==> config.mk <==
export PLATFORM = asap7
export DESIGN_NAME = interrupt_ctrl
export DESIGN_NICKNAME = d
export VERILOG_FILES = /design/src/rtl/interrupt_ctrl.sv
export SDC_FILE = /design/constraint.sdc
export NUM_CORES = 1
export LEC_CHECK = 0
export BUFFER_PORTS_ARGS = -buffer_cell BUFx2_ASAP7_75t_R
export CAP_MARGIN = 10
export CORE_MARGIN = 1
export CORE_UTILIZATION = 53
export CORNER = TC
export DETAILED_ROUTE_END_ITERATION = 10
export PLACE_DENSITY_LB_ADDON = 0.08
export SLEW_MARGIN = 25
export SYNTH_ARGS = -nofsm -noshare
export SYNTH_HDL_FRONTEND = slang
export SYNTH_SLANG_ARGS = --single-unit
==> constraint.sdc <==
# times in ps, capacitances in fF
create_clock -name clk -period 210 [get_ports clk]
set_input_delay 31.5 -clock clk [delete_from_list [all_inputs] [get_ports clk]]
set_output_delay 31.5 -clock clk [all_outputs]
set_load 0.5 [all_outputs]
==> src/rtl/interrupt_ctrl.sv <==
// Interrupt front-end for the mips core: synchronises raw lines, captures rising edges as
// pending bits, masks them and hands one prioritised request (with cause ID) to the core.
module interrupt_ctrl #(
    parameter int                  NUM_SRC  = 4,
    parameter int                  ID_W     = 2,
    parameter logic [NUM_SRC-1:0]  MASK_RST = 4'hF
) (
    input  logic                clk,
    input  logic                rst,
    input  logic [NUM_SRC-1:0]  irq_in,
    input  logic                mask_we,
    input  logic [NUM_SRC-1:0]  mask_wdata,
    input  logic                int_ack,
    input  logic                int_eret,
    output logic                int_req,
    output logic [ID_W-1:0]     int_cause,
    output logic [NUM_SRC-1:0]  pending,
    output logic [NUM_SRC-1:0]  mask,
    output logic                in_service
);

    typedef enum logic [1:0] {
        IDLE = 2'd0,
        REQ  = 2'd1,
        SVC  = 2'd2
    } state_t;

    state_t              state_reg, state_next;
    logic [ID_W-1:0]     cause_reg, cause_next;
    logic                int_req_reg, int_req_next;
    logic                in_service_reg, in_service_next;

    logic [NUM_SRC-1:0]  s1_reg, s2_reg, s3_reg;
    logic [NUM_SRC-1:0]  pending_reg, pending_next;
    logic [NUM_SRC-1:0]  mask_reg;
    logic [NUM_SRC-1:0]  edge_det;
    logic [NUM_SRC-1:0]  clr;
    logic [NUM_SRC-1:0]  active;
    logic [ID_W-1:0]     first_idx;

    // s1/s2 form the synchroniser; s3 remembers the previous synchronised level.
    always_ff @(posedge clk or negedge rst) begin
        if (!rst) begin
            s1_reg <= '0;
            s2_reg <= '0;
            s3_reg <= '0;
        end else begin
            s1_reg <= irq_in;
            s2_reg <= s1_reg;
            s3_reg <= s2_reg;
        end
    end

    // A fresh edge sets the bit even in the cycle its previous occurrence is acknowledged.
    generate
        for (genvar gi = 0; gi < NUM_SRC; gi++) begin : g_src
            assign edge_det[gi]     = s2_reg[gi] & ~s3_reg[gi];
            assign pending_next[gi] = (pending_reg[gi] & ~clr[gi]) | edge_det[gi];
        end
    endgenerate

    always_ff @(posedge clk or negedge rst) begin
        if (!rst) begin
            pending_reg <= '0;
            mask_reg    <= MASK_RST;
        end else begin
            pending_reg <= pending_next;
            if (mask_we) begin
                mask_reg <= mask_wdata;
            end
        end
    end

    assign active = pending_reg & mask_reg;

    // Lowest index wins; scanning downwards leaves the lowest set index last.
    always_comb begin
        first_idx = '0;
        for (int i = NUM_SRC - 1; i >= 0; i--) begin
            if (active[i]) begin
                first_idx = ID_W'(i);
            end
        end
    end

    always_comb begin
        state_next      = state_reg;
        cause_next      = cause_reg;
        int_req_next    = 1'b0;
        in_service_next = 1'b0;
        clr             = '0;
        case (state_reg)
            IDLE: begin
                if (|active) begin
                    state_next   = REQ;
                    cause_next   = first_idx;
                    int_req_next = 1'b1;
                end
            end
            REQ: begin
                // An eret arriving with the ack is dropped: the handler has not run yet.
                if (int_ack) begin
                    clr[cause_reg]  = 1'b1;
                    state_next      = SVC;
                    in_service_next = 1'b1;
                end else begin
                    int_req_next = 1'b1;
                end
            end
            SVC: begin
                if (int_eret) begin
                    state_next = IDLE;
                end else begin
                    in_service_next = 1'b1;
                end
            end
            default: begin
                state_next = IDLE;
            end
        endcase
    end

    always_ff @(posedge clk or negedge rst) begin
        if (!rst) begin
            state_reg      <= IDLE;
            cause_reg      <= '0;
            int_req_reg    <= 1'b0;
            in_service_reg <= 1'b0;
        end else begin
            state_reg      <= state_next;
            cause_reg      <= cause_next;
            int_req_reg    <= int_req_next;
            in_service_reg <= in_service_next;
        end
    end

    assign int_req    = int_req_reg;
    assign int_cause  = cause_reg;
    assign in_service = in_service_reg;
    assign pending    = pending_reg;
    assign mask       = mask_reg;

endmodule
==> metrics, run 1 <==
share of layout cells above drive strength 1=0.3526; IO Port Bufs=24; CP Data Arrival Time=around 170 ps; post-synthesis sequential element count=26; P&R area growth vs syn=37.14%; Placed Instances=roughly 170; Total GRT Usage=0.05844; Crit. path cell count=2; final hold viol count=0; crit-path max FO=5; cell family with most CP delay=flip-flops; Vias/cell=5.057; Hold WC Path Type=in -> reg; row count=19; Die ar.=~53 sq um; CTS H-tree lvls=1; I/O Pins=25; final HPWL from detailed placement=between 150 and 200 microns; synth unique cells=21; Cells after Synth=87; GPL Wtd Cong=around 0.5; Core Footprint=~27 sq um; Mean Syn Cell Area=0.1706 sq um; Setup crit end kind=output pin; count of max-cap constraint violations=0; fillers=~140; number of setup violations in the final report=0; DR iter-0 viols=15; drt drc=0; reg2reg path depth=3; Period Utilization, post-route=0.9741; max incr delay on CP=between 80 and 90 ps; CTS Buffer Depth=2; outcome=completed; total number of vias=between 900 and 1000; final setup skew=around 5.2 ps; Cell Area, Placed=~19 sq um; vias in the first global route=between 900 and 1000; final setup margin=roughly 5.4 ps; Mapped Area=approximately 15 sq um; Clock transition at path regs=about 42 ps; drt first pass iters=2; Final Total Pwr=roughly 0.43 mW; Peak supply drop=12.99 mV; WS Path Type=reg -> out; pre-CTS setup slack=about 34 ps; sequential share of the synthesized area=0.6640; Hold Startpoint=int_eret; CTS root buffer=BUFx2; relative max-transition margin=0.8143; CTS tree=done; Final Instance Area=between 20 and 25 sq um; Non-Filler Instances=between 150 and 200; Crit Reg-Reg Startpoint=state_reg[0]; fin crit period=between 200 and 250 ps; n_diodes=0; Synth warnings=1; worst-skew pair later-pin latency=roughly 50 ps; cell breakdown of the critical path=INVx2, BUFx3; drt wl/cell=~1.2 microns; Initial Util=0.5523; CTS buffer count=3; first-pass GRT wire length=~380 microns; largest net degree at the start of global routing=18; Tightest Pin Transition=approximately 59 ps; DRT Wirelength=about 230 microns; max frequency=about 4.9 GHz; clk sinks=26; Crit. Startpoint=int_cause[0]; CP startpoint kind=flip-flop; Post-DRT Antenna Nets=0; die height=7.291 microns; Final #Nets=170; crit path max-delay cell type=DFFASRHQNx1; Slew Viols, Final=0; WP data required=~180 ps; cell leakage power=between 10 and 15 nW; die width=about 7.3 microns; GRT overflow=0; hold depth=3; WP buf/inv=2; PwrDens=roughly 21000 nW/um^2
==> metrics by stage <==
step | setup TNS (ps) | utilization | hold WS, ps
2_1_floorplan | 0 | - | 4.832
3_3_place_gp | 0 | 0.6978 | 35.02
3_5_place_dp | 0 | 0.6978 | 35.02
4_1_cts | 0 | 0.7504 | 3.695
5_1_grt | -0.02030 | 0.7575 | 1.506
6_report | 0 | 0.7575 | 4.022
==> logic make-up (layout without fill, tap and decap cells) <==
family	count (synthesis)	after routing	share of synthesized area
AO/OA/AOI/OAI	18	18	0.1375
buffers and inverters	24	68	0.08153
flip-flops	26	26	0.6640
other	1	26	0.002947
AND/OR/NAND/NOR	18	18	0.1139
==> where the power goes <==
part	internal [mW]	switching, mW	leakage, nW
clock network	0.0308	0.0413	0.443
logic	0.0828	0.0702	6.68
registers	0.171	0.0310	4.70
total	0.285	0.143	11.8
==> cell usage after synthesis (all sizes together) <==
library cell,number,area share
OR2,2,0.012
BUF,2,0.015
OA22,1,0.0098
NOR2,6,0.035
AO22,4,0.035
OR3,3,0.018
OA211,1,0.0079
DFFASRHQN,26,0.66
AO21,5,0.029
OR4,4,0.028
NAND2,2,0.016
AND3,1,0.0059
AOI22,1,0.0098
TIEHI,1,0.0029
OA21,2,0.014
AOI21,2,0.016
OAI21,2,0.016
INV,22,0.067
==> area by class of cell <==
type | count | area, sq um | share of cell area
clock buffers | 4 | 0.3937 | 0.01934
inverters | 22 | 0.9914 | 0.04871
multi-input cells | 36 | 3.732 | 0.1834
flip-flops and latches | 26 | 9.856 | 0.4842
well taps | 38 | 1.108 | 0.05444
tie cells | 26 | 1.137 | 0.05587
repair buffers | 42 | 3.135 | 0.1540
==> final timing paths <==
check / to / slack [ps]
max: int_cause[0] / 5
max reg2reg: pending[3] / 29
min reg2reg: s2_reg[2] / 46
max in group asynchronous: mask[2] / 165
min: in_service / 4
min in group asynchronous: pending[0] / 7
==> worst reg2reg max path, stage delays in order, from the launching register on <==
cell and delay, ps:
DFFASRHQNx1 80, BUFx3 34, OR4x1 38, AO22x1 28
==> repair_timing <==
item / in CTS / in global routing
setup buffers: 0 / 2
endpoints found under the setup margin: 0 / 2
endpoints found under the hold margin: 17 / 0
hold buffers: 14 / 0
resized for setup: 0 / 1
==> layout by cell type (no fill, tap or decap) <==
cell type    Yosys  routed
OA211x2          1       1
AO22x1           4       4
NOR2x1           6       6
BUFx2            1      40
OA22x2           1       1
AO21x1           5       5
BUFx3            0       5
AOI21x1          2       2
TIEHIx1          1      26
NAND2x1          1       1
AND3x1           1       1
OA21x2           2       2
OAI21x1          2       2
INVx1           20      20
DFFASRHQNx1     26      26
AOI22x1          1       1
NAND2x2          1       1
OR3x1            3       3
OR2x2            2       2
BUFx8            0       1
OR4x1            4       4
INVx2            2       2
==> per-layer routing <==
layer	share of wire	GRT usage	wire, microns	up-vias
M1	-	-	-	384
M2	0.30	0.1081	70	519
M5	0.073	0.03239	17	0
M3	0.51	0.1221	119	59
M4	0.11	0.02600	25	19
M7	0	0	0	-
M6	0	0	0	0
Note: power is estimated with default switching activity, not from simulation.
==> run 2, diff against run 1 <==
- ABC_AREA: default -> 1
- CORE_ASPECT_RATIO: default -> 0.6
- CORE_UTILIZATION: 53 -> 54
- SLEW_MARGIN: 25 -> default
==> metrics, run 2 <==
fillers=127 (was 144); setup tns final=0 ps (unchanged); number of setup violations in the final report=0 (unchanged); outcome=completed (unchanged); Synth warnings=1 (unchanged); CTS H-tree lvls=1 (unchanged); WL M3=113 microns (was 119 microns); cell leakage power=13.16 nW (was 11.82 nW); CTS buffer count=3 (unchanged); Yosys top cell area share=0.6259 (was 0.6640); Cells after Synth=97 (was 87); area leader, netlist=DFFASRHQNx1 (unchanged); final setup margin=4.371 ps (was 5.440 ps); Cell Area, Placed=19.48 sq um (was 18.75 sq um); P&R area growth vs syn=36.39% (was 37.14%); Final Total Pwr=0.4554 mW (was 0.4272 mW); max frequency=4.863 GHz (was 4.889 GHz); CTS root buffer=BUFx2 (unchanged); Final #Nets=186 (was 170); post-synthesis sequential element count=26 (unchanged); PwrDens=21200 nW/um^2 (was 20990 nW/um^2); CP startpoint kind=flip-flop (unchanged); most common cell in the netlist=INVx1 (was DFFASRHQNx1); Die ar.=55.47 sq um (was 53.16 sq um); share of layout cells above drive strength 1=0.3547 (was 0.3526); total number of vias=1020 (was 981); Peak supply drop=5.698 mV (was 12.99 mV); GPL Wtd Cong=0.4991 (was 0.4868); I/O Pins=25 (unchanged); Core Footprint=27.99 sq um (was 26.87 sq um); Mean Syn Cell Area=0.1623 sq um (was 0.1706 sq um); Total GRT Usage=0.05896 (was 0.05844); Initial Util=0.5625 (was 0.5523); GRT overflow=0 (unchanged); crit-path max FO=3 (was 5); Period Utilization, post-route=0.9792 (was 0.9741); Hold WC Path Type=in -> async (was in -> reg); crit path max-delay cell type=DFFASRHQNx1 (unchanged); row count=15 (was 19); final hold viol count=0 (unchanged); top cells by area, synth=DFFASRHQNx1, OAI21x1, INVx1 (was DFFASRHQNx1, INVx1, AO22x1); drt drc=0 (unchanged); Vias/cell=5.050 (was 5.057); Mapped Area=15.75 sq um (was 14.84 sq um); Post-DRT Antenna Nets=0 (unchanged); final setup skew=5.557 ps (was 5.233 ps); drt wl/cell=1.183 microns (was 1.196 microns); commonest cells after routing, fill and taps aside=BUFx2, INVx1, DFFASRHQNx1, TIEHIx1, OAI21x1 (was BUFx2, DFFASRHQNx1, TIEHIx1); worst-skew pair later-pin latency=51 ps (was 50 ps); n_diodes=0 (unchanged); pre-CTS setup slack=18.14 ps (was 34.36 ps); count of max-cap constraint violations=0 (unchanged); CTS tree=done (unchanged); fin crit period=205.6 ps (was 204.6 ps); WP data required=179 ps (about the same); first-pass GRT wire length=403 microns (was 379 microns); M4 wire length=28 microns (was 25 microns); fraction of registers with async set/reset=1.000 (unchanged); largest net degree at the start of global routing=27 (was 18); DRT M2 WL=80 microns (was 70 microns); Final Instance Area=21.48 sq um (was 20.35 sq um); Clock transition at path regs=44 ps (was 42 ps); cell breakdown of the critical path=BUFx3, INVx1, BUFx2 (was INVx2, BUFx3); final HPWL from detailed placement=179.3 microns (was 185.6 microns); die height=6.183 microns (was 7.291 microns); synth unique cells=15 (was 21); sequential share of the synthesized area=0.6259 (was 0.6640); CTS Buffer Depth=2 (unchanged); Final Util=0.7672 (was 0.7575); vias in the first global route=955 (was 989); DR iter-0 viols=4 (was 15); Slew Viols, Final=0 (unchanged); ys flop type=DFFASRHQNx1 (unchanged); post-cts resize count=0 (unchanged); Tightest Pin Transition=123.0 ps (was 59.42 ps); Setup crit end kind=output pin (unchanged); area of the multi-input gates=4.534 sq um (was 3.732 sq um); relative max-transition margin=0.6156 (was 0.8143); DRT Wirelength=239 microns (was 232 microns); WS Path Type=reg -> out (unchanged); drt first pass iters=2 (unchanged); Storage cell area=9.856 sq um (unchanged); IO Port Bufs=24 (unchanged); synth cell count leaders=INVx1, DFFASRHQNx1, OAI21x1 (was DFFASRHQNx1, INVx1, NOR2x1); clk sinks=26 (unchanged); max incr delay on CP=70 ps (was 85 ps); die width=8.971 microns (was 7.291 microns); commonest non-fill, non-tap cell in the layout=BUFx2 (unchanged); CP Data Arrival Time=174 ps (was 173 ps)
==> run 2: cells by family (layout without fill, tap and decap cells) <==
logic type | after synthesis | after routing | share of synthesized area
flip-flops | 26 | 26 | 0.6259
AO/OA/AOI/OAI | 21 | 21 | 0.1463
other | 1 | 26 | 0.002778
buffers and inverters | 29 | 79 | 0.08333
AND/OR/NAND/NOR | 20 | 20 | 0.1417
==> run 2: repair_timing <==
action / CTS / global route
endpoints found under the hold margin: 32 / 0
hold buffers: 15 / 0
setup buffers: 2 / 5
setup endpoints to repair: 2 / 4
==> run 2: layer usage <==
layer,vias to the layer above,track usage,part of all wire
M1,406,-,-
M7,-,0,0
M4,15,0.03111,0.12
M3,63,0.1214,0.47
M2,536,0.1156,0.33
M6,0,0,0
M5,0,0.02213,0.067
==> run 2: final cells by class <==
class | count | area share
Tie cell | 26 | 0.05295
Inverter | 28 | 0.05771
Clock inverter | 1 | 0.003394
Timing Repair Buffer | 47 | 0.1650
Tap cell | 30 | 0.04073
Multi-Input combinational cell | 41 | 0.2111
Sequential cell | 26 | 0.4589
Clock buffer | 3 | 0.01018
==> run 2: path summary, 6_finish.rpt <==
kind                         startpoint    endpoint  slack (ps)  depth (start not counted)
setup / recovery                mask[2]     mask[2]           4                          3
max in group asynchronous           rst     mask[0]         144                          2
hold reg to reg               s1_reg[1]   s2_reg[1]          46                          1
setup reg to reg           state_reg[1]  pending[2]          15                          5
hold / removal                      rst  in_service           2                          2
min in group clk                mask_we     mask[1]           4                          2
==> run 2: per-stage QoR <==
step,instances,hold WS [ps]
after floorplan,122,4.832
after global placement,176,36.94
after detailed placement,176,36.97
after CTS,197,4.466
after global routing,202,3.311
final,202,1.717
==> run 2: critical path, delay by kind of cell, from the launching register on <==
family	cells	cell delay, ps
buf+inv	3	54
flops	1	70
==> run 2: power breakdown <==
group	switching (mW)	leakage, nW	internal [mW]	total (mW)
logic	0.112	8.19	0.0939	0.206
clock network	0.0438	0.281	0.0170	0.0608
registers	0.0201	4.69	0.168	0.188
==> run 3, diff against run 2 <==
- CORE_UTILIZATION: 54 -> 49
- clock period: 210 -> 189 ps (I/O delays scaled with it)
==> metrics, run 3 (same netlist as run 2, synthesis figures left out) <==
outcome=finished with violations (was completed); failing checks=setup timing; Setup crit end kind=output pin (unchanged); Tightest Pin Transition=117.8 ps (was 123.0 ps); reg2reg path depth=4 (was 5); WS Path Type=reg -> out (unchanged); Placed Instances=182 (was 176); CTS root buffer=BUFx2 (unchanged); RSZ-0062 raised after global routing=true; crit-path max FO=2 (was 3); fin crit period=about 200 ps; drt drc=0 (unchanged); CTS tree=done (unchanged); Non-Filler Instances=228 (was 202); Slew Viols, Final=0 (unchanged); Hold WC Path Type=in -> reg (was in -> async); Core Footprint=29.52 sq um (was 27.99 sq um); total number of vias=1132 (was 1020); final setup skew=5.940 ps (was 5.557 ps); CP endpoint=pending[2] (was mask[2]); first-pass GRT wire length=472 microns (was 403 microns); die height=6.391 microns (was 6.183 microns); M3 usage=0.1311 (was 0.1214); largest net degree at the start of global routing=27 (unchanged); setup tns final=-49.34 ps (was 0 ps); CTS buffer count=3 (unchanged); final hold viol count=0 (unchanged); clk sinks=26 (unchanged); busiest grt layer=M3 (unchanged); DRT Wirelength=279 microns (was 239 microns); WP data required=161 ps (was 179 ps); Initial Util=0.5333 (was 0.5625); cell leakage power=16.89 nW (was 13.16 nW); R2R Setup Slk=-3 ps (was 15 ps); M4 GRT Util=0.03358 (was 0.03111); Clock transition at path regs=45 ps (was 44 ps); final HPWL from detailed placement=193.4 microns (was 179.3 microns); pre-CTS setup slack=2.736 ps (was 18.14 ps); DR iter-0 viols=21 (was 4); IO Port Bufs=24 (unchanged); relative max-transition margin=0.6318 (was 0.6156); max frequency=roughly 5 GHz; GRT overflow=0 (unchanged); CTS Buffer Depth=2 (unchanged); final setup margin=-10.02 ps (was 4.371 ps); I/O Pins=25 (unchanged); reg-to-reg endpoint=int_cause[1] (was pending[2]); row count=15 (unchanged); n_diodes=0 (unchanged); drt first pass iters=2 (unchanged); CP startpoint kind=flip-flop (unchanged); worst-skew pair later-pin latency=52 ps (was 51 ps); Die ar.=59.55 sq um (was 55.47 sq um); Peak supply drop=6.312 mV (was 5.698 mV); PwrDens=23850 nW/um^2 (was 21200 nW/um^2); grt M2 use=0.1185 (was 0.1156); number of setup violations in the final report=9 (was 0); Post-DRT Antenna Nets=0 (unchanged); share of layout cells above drive strength 1=0.4949 (was 0.3547); die width=9.318 microns (was 8.971 microns); CP Data Arrival Time=171 ps (was 174 ps); P&R area growth vs syn=52.87% (was 36.39%); Final Total Pwr=0.5742 mW (was 0.4554 mW); Total GRT Usage=0.06179 (was 0.05896); Crit. Startpoint=pending[2] (was mask[2]); GPL Wtd Cong=0.4763 (was 0.4991); Period Utilization, post-route=1.053; commonest non-fill, non-tap cell in the layout=BUFx3 (was BUFx2); drt wl/cell=1.224 microns (was 1.183 microns); Final #Nets=212 (was 186); count of max-cap constraint violations=0 (unchanged); vias in the first global route=1148 (was 955); CTS H-tree lvls=1 (unchanged); Vias/cell=4.965 (was 5.050); commonest cells after routing, fill and taps aside=BUFx3, BUFx2, DFFASRHQNx1, TIEHIx1, INVx1 (was BUFx2, INVx1, DFFASRHQNx1, TIEHIx1, OAI21x1); Crit Reg-Reg Startpoint=state_reg[0] (was state_reg[1]); Hold Slack=1.232 ps (was 1.717 ps)
[run 3: layer usage]
metal / vias up / part of all wire / wire length [microns]
M4: 15 / 0.082 / 23
M2: 610 / 0.36 / 100
M1: 458 / - / -
M7: - / 0 / 0
M5: 0 / 0.036 / 10
M6: 0 / 0 / 0
M3: 49 / 0.52 / 144
[run 3: worst min-delay path by stage]
stage | startpoint | to | slack, ps | cells after the start
final | int_ack | state_reg[0] | 1 | 3
after global routing | int_ack | state_reg[0] | -0.3 | 3
after CTS | mask_we | mask[1] | 0.2 | 2
after detailed placement | irq_in[1] | s1_reg[1] | 34 | 1
after global placement | irq_in[1] | s1_reg[1] | 34 | 1
after floorplan | rst | mask[0] | 2 | 0
[run 3: through the flow]
| step | utilization | instance area (sq um) |
|---|---|---|
| 4_1_cts | 0.7837 | 23.14 |
| 6_report | 0.8153 | 24.07 |
| 2_1_floorplan | - | 16.84 |
| 5_1_grt | 0.8153 | 24.07 |
| 3_5_place_dp | 0.6775 | 20.00 |
| 3_3_place_gp | 0.6775 | 20.00 |
[run 3: worst max-delay path: stages (launching register included)]
cell	delay, ps
DFFASRHQNx1	70
BUFx3	25
INVx2	9
BUFx3	16
[run 3: what timing repair did]
item	4_1_cts	5_1_grt
pin swaps	0	5
resized for setup	15	6
endpoints found under the hold margin	32	5
setup buffers	17	5
hold buffers	15	5
setup endpoints to repair	10	17
[run 3: cell type report]
cell class	count	area, sq um
tap	30	0.8748
fill	135	5.453
multi-input combinational	41	4.651
timing repair buffer	73	5.890
tie	26	1.137
sequential	26	9.856
clock inverter	1	0.07290
inverter	28	1.371
clock buffer	3	0.2187
[run 3: where the power goes]
| group | total [mW] | switching [mW] | internal, mW |
|---|---|---|---|
| clock network | 0.0685 | 0.0497 | 0.0189 |
| registers | 0.212 | 0.0247 | 0.187 |
| logic | 0.294 | 0.142 | 0.152 |
| total | 0.574 | 0.216 | 0.358 |
